## src/rtl/alu_operand_issue_if.sv

```systemverilog
// rtl/alu_operand_issue_if.sv - op request bundle between requester and the operand issue stage
interface alu_operand_issue_if #(
   parameter int DATA_W = 8,
   parameter int REG_AW = 3
);
   logic              in_valid;
   logic              in_ready;
   logic [1:0]        in_op;
   logic [REG_AW-1:0] in_rs1;
   logic [REG_AW-1:0] in_rs2;
   logic              in_imm_en;
   logic [DATA_W-1:0] in_imm;
   logic [REG_AW-1:0] in_rd;

   modport master (
      output in_valid, in_op, in_rs1, in_rs2, in_imm_en, in_imm, in_rd,
      input  in_ready
   );

   modport slave (
      input  in_valid, in_op, in_rs1, in_rs2, in_imm_en, in_imm, in_rd,
      output in_ready
   );
endinterface

```

## src/rtl/alu_operand_issue.sv

```systemverilog
// rtl/alu_operand_issue.sv - operand fetch, issue and write-back around a combinational ALU
// Ops are serialized IDLE -> EXEC -> WB, so the register file never sees a hazard.
module alu_operand_issue #(
   parameter int DATA_W = 8,
   parameter int NREG   = 8,
   parameter int REG_AW = 3
) (
   input  logic                 clk,
   input  logic                 rst_n,
   alu_operand_issue_if.slave   req,
   output logic [DATA_W-1:0]    alu_src_a,
   output logic [DATA_W-1:0]    alu_src_b,
   output logic [1:0]           alu_ctrl,
   input  logic [DATA_W-1:0]    alu_result,
   input  logic                 alu_zero,
   output logic                 wb_valid,
   output logic [REG_AW-1:0]    wb_rd,
   output logic [DATA_W-1:0]    wb_data,
   output logic                 zero_flag,
   input  logic [REG_AW-1:0]    dbg_raddr,
   output logic [DATA_W-1:0]    dbg_rdata
);
   typedef enum logic [1:0] {S_IDLE, S_EXEC, S_WB} state_t;

   state_t            state_q, state_d;
   logic [DATA_W-1:0] regs_q [NREG];
   logic [DATA_W-1:0] regs_d [NREG];
   logic [DATA_W-1:0] src_a_q, src_a_d;
   logic [DATA_W-1:0] src_b_q, src_b_d;
   logic [1:0]        ctrl_q, ctrl_d;
   logic [REG_AW-1:0] rd_q, rd_d;
   logic [DATA_W-1:0] wb_data_q, wb_data_d;
   logic              wb_valid_q, wb_valid_d;
   logic              zero_cap_q, zero_cap_d;
   logic              zero_flag_q, zero_flag_d;

   assign req.in_ready = rst_n && (state_q == S_IDLE);

   always_comb begin
      state_d     = state_q;
      regs_d      = regs_q;
      src_a_d     = src_a_q;
      src_b_d     = src_b_q;
      ctrl_d      = ctrl_q;
      rd_d        = rd_q;
      wb_data_d   = wb_data_q;
      wb_valid_d  = 1'b0;
      zero_cap_d  = zero_cap_q;
      zero_flag_d = zero_flag_q;
      case (state_q)
         S_IDLE: begin
            if (req.in_valid) begin
               src_a_d = regs_q[req.in_rs1];
               src_b_d = req.in_imm_en ? req.in_imm : regs_q[req.in_rs2];
               ctrl_d  = req.in_op;
               rd_d    = req.in_rd;
               state_d = S_EXEC;
            end
         end
         S_EXEC: begin
            wb_data_d  = alu_result;
            zero_cap_d = alu_zero;
            wb_valid_d = 1'b1;
            state_d    = S_WB;
         end
         S_WB: begin
            // r0 is never written so it reads back as zero without a read-side mux
            if (rd_q != '0) begin
               regs_d[rd_q] = wb_data_q;
            end
            zero_flag_d = zero_cap_q;
            state_d     = S_IDLE;
         end
         default: state_d = S_IDLE;
      endcase
   end

   always_ff @(posedge clk) begin
      if (!rst_n) begin
         state_q     <= S_IDLE;
         regs_q      <= '{default: '0};
         src_a_q     <= '0;
         src_b_q     <= '0;
         ctrl_q      <= '0;
         rd_q        <= '0;
         wb_data_q   <= '0;
         wb_valid_q  <= 1'b0;
         zero_cap_q  <= 1'b0;
         zero_flag_q <= 1'b0;
      end else begin
         state_q     <= state_d;
         regs_q      <= regs_d;
         src_a_q     <= src_a_d;
         src_b_q     <= src_b_d;
         ctrl_q      <= ctrl_d;
         rd_q        <= rd_d;
         wb_data_q   <= wb_data_d;
         wb_valid_q  <= wb_valid_d;
         zero_cap_q  <= zero_cap_d;
         zero_flag_q <= zero_flag_d;
      end
   end

   assign alu_src_a = src_a_q;
   assign alu_src_b = src_b_q;
   assign alu_ctrl  = ctrl_q;
   assign wb_valid  = wb_valid_q;
   assign wb_rd     = rd_q;
   assign wb_data   = wb_data_q;
   assign zero_flag = zero_flag_q;
   assign dbg_rdata = regs_q[dbg_raddr];
endmodule

```

## src/flat_wrapper.sv

```systemverilog
// flat-port wrapper written by rule: the top's interface ports become plain ports
module alu_operand_issue_flat 
#(
   parameter int DATA_W = 8,
   parameter int NREG   = 8,
   parameter int REG_AW = 3
)
  (clk, rst_n, alu_src_a, alu_src_b, alu_ctrl, alu_result, alu_zero, wb_valid, wb_rd, wb_data, zero_flag, dbg_raddr, dbg_rdata, req_in_valid, req_in_op, req_in_rs1, req_in_rs2, req_in_imm_en, req_in_imm, req_in_rd, req_in_ready);
  alu_operand_issue_if #(.DATA_W(DATA_W), .REG_AW(REG_AW)) req_i ();
  input  logic clk;
  input  logic rst_n;
  output logic [DATA_W-1:0] alu_src_a;
  output logic [DATA_W-1:0] alu_src_b;
  output logic [1:0] alu_ctrl;
  input  logic [DATA_W-1:0] alu_result;
  input  logic alu_zero;
  output logic wb_valid;
  output logic [REG_AW-1:0] wb_rd;
  output logic [DATA_W-1:0] wb_data;
  output logic zero_flag;
  input  logic [REG_AW-1:0] dbg_raddr;
  output logic [DATA_W-1:0] dbg_rdata;
  input wire logic [$bits(req_i.in_valid)-1:0] req_in_valid;
  input wire logic [$bits(req_i.in_op)-1:0] req_in_op;
  input wire logic [$bits(req_i.in_rs1)-1:0] req_in_rs1;
  input wire logic [$bits(req_i.in_rs2)-1:0] req_in_rs2;
  input wire logic [$bits(req_i.in_imm_en)-1:0] req_in_imm_en;
  input wire logic [$bits(req_i.in_imm)-1:0] req_in_imm;
  input wire logic [$bits(req_i.in_rd)-1:0] req_in_rd;
  output wire logic [$bits(req_i.in_ready)-1:0] req_in_ready;
  assign req_i.in_valid = req_in_valid;
  assign req_i.in_op = req_in_op;
  assign req_i.in_rs1 = req_in_rs1;
  assign req_i.in_rs2 = req_in_rs2;
  assign req_i.in_imm_en = req_in_imm_en;
  assign req_i.in_imm = req_in_imm;
  assign req_i.in_rd = req_in_rd;
  assign req_in_ready = req_i.in_ready;
  alu_operand_issue #(.DATA_W(DATA_W), .NREG(NREG), .REG_AW(REG_AW)) u_core (.clk(clk), .rst_n(rst_n), .req(req_i), .alu_src_a(alu_src_a), .alu_src_b(alu_src_b), .alu_ctrl(alu_ctrl), .alu_result(alu_result), .alu_zero(alu_zero), .wb_valid(wb_valid), .wb_rd(wb_rd), .wb_data(wb_data), .zero_flag(zero_flag), .dbg_raddr(dbg_raddr), .dbg_rdata(dbg_rdata));
endmodule
```

## config.mk

```make
export PLATFORM = ihp-sg13g2
export DESIGN_NAME = alu_operand_issue_flat
export DESIGN_NICKNAME = d
export VERILOG_FILES = /design/src/rtl/alu_operand_issue_if.sv /design/src/rtl/alu_operand_issue.sv /design/src/flat_wrapper.sv
export SDC_FILE = /design/constraint.sdc
export NUM_CORES = 1
export LEC_CHECK = 0
export BUFFER_PORTS_ARGS = -buffer_cell sg13g2_buf_4
export CORE_MARGIN = 20
export CORE_UTILIZATION = 40
export DETAILED_ROUTE_END_ITERATION = 8
export GPL_TIMING_DRIVEN = 0
export PLACE_DENSITY_LB_ADDON = 0.05
export REMOVE_ABC_BUFFERS = 1
export SLEW_MARGIN = 20
export SYNTH_ARGS = -nofsm -noshare
export SYNTH_HDL_FRONTEND = slang
export SYNTH_SLANG_ARGS = --single-unit
```

## constraint.sdc

```tcl
create_clock -name clk -period 2.7 [get_ports clk]
set_input_delay 0.135 -clock clk [delete_from_list [all_inputs] [get_ports clk]]
set_output_delay 0.135 -clock clk [all_outputs]
set_load 0.01 [all_outputs]
```

## Yosys cells after proc, flatten, opt, wreduce, memory -nomap -nowiden

Index checks and enable logic that the tools add are counted.

| word-level totals | value |
|---|---|
| register bits after elaboration | 98 |
| input bits | 35 |
| output and inout port bits | 40 |
| word-level logic and storage cells | 51 |

| cells by class | value |
|---|---|
| magnitude comparators | 5 |
| equality and inequality tests | 3 |
| multiplexer cells | 16 |
| bitwise gates (word level) | 4 |
| reduce and logical (&&, ||, !) cells | 6 |

Operators by type and width:

| kind | number |
|---|---|
| $bmux 8 s3 | 3 |
| $bwmux 64 | 1 |
| $mux 8 | 8 |
| $demux 8 s3 | 1 |
| $ge 4x4->1 const B | 4 |
| $not 3->4 | 4 |
| $lt 4x1->1 const B | 1 |
| $pmux 2 s2 | 1 |
| $reduce_and 2->1 | 2 |
| $reduce_bool 3->1 | 1 |
| $eq 2x1->1 const B | 1 |
| $eq 2x2->1 const B | 1 |
| $logic_and 1x1->1 | 2 |
| $logic_not 2->1 | 1 |
| $mux 2 | 1 |
| $ne 2x2->1 const B | 1 |
| $mux 1 | 1 |

## Logic depth before layout (Yosys ltp)

| logic depth | value |
|---|---|
| depth in word-level cells | 6 |
| depth in mapped cells | 8 |

## Worst setup path before layout

Ideal clock, no wire load.

| timing path | value |
|---|---|
| path type | register -> register |
| start | reg u_core.state_q[1] |
| end | reg u_core.regs_q[30] (netlist bit) |
| library setup time | 0.117 ns |
| arrival time | 0.835 ns |
| required time | 2.583 ns |
| setup slack | 1.748 ns |
| cell stages (with the launch flop) | 7 |
| cell sequence | dfrbpq_1 -> buf_16 -> nand2_2 -> or4_1 -> buf_8 -> mux2_1 -> and2_1 |

| on the way | value |
|---|---|
| longest elaborated chain between the ends | 2 |

RTL lines:

| element | RTL line | text |
|---|---|---|
| from (decl) | alu_operand_issue.sv:25 | `state_t state_q, state_d;` |
| from (signal assigned) | alu_operand_issue.sv:91 | `state_q <= state_d;` |
| $eq 2x2->1 | alu_operand_issue.sv:50 | `case (state_q)` |
| $reduce_and 2->1 (no line) | n/a |  |
| to (signal assigned) | alu_operand_issue.sv:92 | `regs_q <= regs_d;` |
| to (decl) | alu_operand_issue.sv:26 | `logic [DATA_W-1:0] regs_q [NREG];` |

No other way between the ends.
A chain may end at the register's enable or synchronous reset.

## Worst setup path after layout

| timing path | value |
|---|---|
| start | in dbg_raddr[2] |
| end | out dbg_rdata[7] |

| on the way | value |
|---|---|
| longest elaborated chain between the ends | 4 |

RTL lines:

| element | RTL line | text |
|---|---|---|
| from (decl) | flat_wrapper.sv:21 | `input logic [REG_AW-1:0] dbg_raddr;` |
| $not 3->4 (not written as such) | alu_operand_issue.sv:111 | `assign dbg_rdata = regs_q[dbg_raddr];` |
| $bmux 8 s3 | alu_operand_issue.sv:111 |  |
| $mux 8 (not written as such) (2 in a row) | alu_operand_issue.sv:111 |  |
| to (decl) | flat_wrapper.sv:22 | `output logic [DATA_W-1:0] dbg_rdata;` |

No other way between the ends. The select of a mux whose other input is x is not followed.

==> impl_metrics.tcl <==
set metrics [dict create \
    ctsLongestPathBuffers 2 \
    drv_fanout 1 \
    end_kind "primary output" \
    drive_gt1_share_pct 14.7 \
    fin_crit_sh_pct 69.3 \
    io_buffer_count 74 \
    ys_types 30 \
    well_tap_count 0 \
    status "finished, violations left" \
    p_clk_share_pct 38.2 \
    cts_tree "built" \
    clock_sinks 90 \
    yosys.area.top_type "dfrbpq_1" \
    yosys-top-cells-area "dfrbpq_1, mux2_1, and2_1, buf_8, a221oi_1" \
    yosysWarningCount 1 \
    ir_worst_vdd_uv 4560 \
    pwr-share-comb_pct 8.3 \
    worst_ep_required_time_ns 2.57 \
    rsz0062_at_grt "false" \
    hold_viol_final 0 \
    synthesis.area_um2 10300 \
    p_leak_nw 865 \
    critPathLaunch "dbg_raddr[2]" \
    avgSynthCellArea_um2 20.1 \
    synth_cells 510 \
    finalSetupTns_ns 0 \
    rr_worst_depth 4 \
    dpl.cell_count 665 \
    first_pass_iters 4 \
    p_switching_mw 0.597 \
    fp.dieW_um 200 \
    final_max_slew_viol_count 0 \
    grt_pass1_vias 4426 \
    power_frac_seq_pct 53.5 \
    power_density_nw_per_um2 285 \
    tightest_slew_ns 1.10 \
    cts_made_buffers 17 \
    insertion_delay_ns 0.30 \
    vias_per_cell 6.03 \
    final_core_util_pct 49.2 \
    intPower_mw 2.88 \
    crit_end "dbg_rdata[7]" \
    final_cells 693 \
    reg2reg_to "u_core.regs_q[12]" \
    drc_errors 0 \
    dieArea_um2 40100 \
    grt_pass1_wl_um 35300 \
    multiInputGateArea_um2 4750 \
    grt_max_degree 17 \
    rows 41 \
    setup_viol 0 \
    final.min_clock_period_ns 1.87 \
    insertedDiodeCount 0 \
    place.gp.congestion 0.486 \
    worstHoldPathCells 3 \
    r2r_slack_ns 0.99 \
    track_usage_pct 8.28 \
    vias 4177 \
    start_util_pct 41.4 \
    drt_iter0_drc 204 \
    ys_seq_area_share_pct 43.0 \
    cp-start-kind "input pin" \
    cts_root_buf "buf_8" \
    coreArea_um2 24800 \
    max_cap_viol_count 0 \
    final_antenna_net_count 0 \
    clkSlewWorstSetupHoldPaths_ns 0.03 \
    hold_class "in2reg" \
    seqCellArea_um2 4410 \
    cts_resized 0 \
    antenna_found_initial 0 \
    violations "max-fanout violations" \
    path_class "in2out" \
    synth-seq-cells 90 \
    htree_levels 4 \
    nFillCells 1409 \
    syn_to_final_growth_pct 18.7 \
    timing.rr.start "u_core.wb_rd[0]" \
    max_slew_margin_pct 56.3 \
    crit_fanout 8 \
    fmax_ghz 0.534 \
    die_height_um 200 \
    finClkSkew_ns 0.00327 \
    drt_wl_total_um 24000 \
    route.detailed.wl_per_inst_um 34.6 \
    ioPinCount 75 \
    nNetsFinal 724 \
    yosysTopAreaCellShare_pct 43.0 \
    p_sw_share_pct 17.2 \
    overflow 0 \
    place_hpwl_um 17500 \
    cp.arrival_ns 1.74 \
]
[registers in the layout (all words and copies together) (netlist names)]
| register | count |
|---|---|
| u_core.zero_flag | 1 |
| u_core.wb_valid | 1 |
| u_core.alu_src_a | 8 |
| u_core.wb_data | 8 |
| u_core.zero_cap_q | 1 |
| u_core.regs_q | 56 |
| u_core.wb_rd | 3 |
| u_core.alu_src_b | 8 |
| u_core.alu_ctrl | 2 |
| u_core.state_q | 2 |
[per-stage QoR]
stage	power [mW]	hold WS [ns]	area, um2	setup slack [ns]
after floorplan	1.99	0.222	9900	1.54
after global placement	2.14	0.317	11000	0.963
after detailed placement	2.16	0.314	11300	0.819
after CTS	3.50	0.00258	12200	0.812
after global routing	3.58	0.00929	12200	0.690
final	3.48	0.0106	12200	0.828
[worst max-delay path, stage by stage]
cell and delay, ns:
buf_4 0.07, buf_1 0.24, buf_1 0.26, nor2b_1 0.53, a221oi_1 0.22, a21oi_1 0.14, buf_4 0.13
[cells in the mapped netlist]
cell             n
nand4_1          2
inv_1           17
buf_1           11
nor2_1          16
dfrbpq_1        90
or3_1            8
mux4_1           9
a221oi_1        25
buf_8           24
buf_4            9
nand2_2          1
nor2b_2          2
nand3b_1         1
nand3_1          7
nand2b_2         1
or4_1            1
nor2_2           5
mux2_1         125
nor3_2           2
buf_16           3
buf_2            5
a22oi_1         14
nand2b_1         3
tiehi            1
nand2_1          3
o21ai_1         16
and2_1          78
a21oi_1          9
dlygate4sd2_1    3
nor2b_1         19
[worst min path at each step]
stage                       start             endpoint
floorplan                   rst_n   u_core.alu_ctrl[0]
global placement    req_in_imm[6]  u_core.alu_src_b[6]
detailed placement  req_in_imm[3]  u_core.alu_src_b[3]
CTS                 req_in_imm[1]  u_core.alu_src_b[1]
global route        req_in_imm[7]  u_core.alu_src_b[7]
finish              req_in_imm[7]  u_core.alu_src_b[7]
[routing by layer]
layer,GRT usage [%],wire [um]
Metal2,20.2,12200
Metal3,13.6,11300
Metal4,0,522
Metal5,0,0
[logic make-up after synthesis]
family,count (synthesis),share of synthesized area [%]
flops,90,43.0
compound gates,64,7.23
simple gates,149,13.6
mux,134,25.4
buf+inv,72,10.7
other cells,1,0.0707
[layout by cell type (no fill, tap or decap)]
master / instances
dfrbpq_1: 90
mux4_1: 9
nor2b_2: 2
and2_1: 78
nor3_2: 2
or3_1: 8
nor2_1: 16
nor2b_1: 19
a21oi_1: 9
o21ai_1: 16
or4_1: 1
buf_4: 74
nand2_2: 1
tiehi: 90
nand2_1: 3
a221oi_1: 25
buf_8: 1
buf_1: 47
nand4_1: 2
inv_1: 23
nand3_1: 7
nand2b_2: 1
nand2b_1: 3
dlygate4sd3_1: 5
a22oi_1: 14
buf_16: 16
mux2_1: 125
nor2_2: 5
nand3b_1: 1
[power by group through the flow]
stage | registers, mW | logic (mW) | clock network [mW]
global placement | 1.88 | 0.259 | 0
finish | 1.86 | 0.289 | 1.33
CTS | 1.86 | 0.291 | 1.35
floorplan | 1.88 | 0.112 | 0
global route | 1.86 | 0.315 | 1.40
detailed placement | 1.88 | 0.286 | 0
[timing repair]
| item | in CTS | in global routing |
|---|---|---|
| setup buffers | 0 | 0 |
| endpoints found under the hold margin | 5 | 0 |
| setup endpoints to repair | 0 | 0 |
| hold buffers | 5 | 0 |
[layout make-up]
| cell class | count | share of cell area, % |
|---|---|---|
| sequential | 90 | 36.2 |
| tie | 90 | 5.36 |
| multi-input combinational | 347 | 39.0 |
| clock inverter | 6 | 0.268 |
| inverter | 17 | 0.759 |
| timing repair buffer | 126 | 12.3 |
| clock buffer | 17 | 6.15 |
Power figures use the tool's default switching activity.
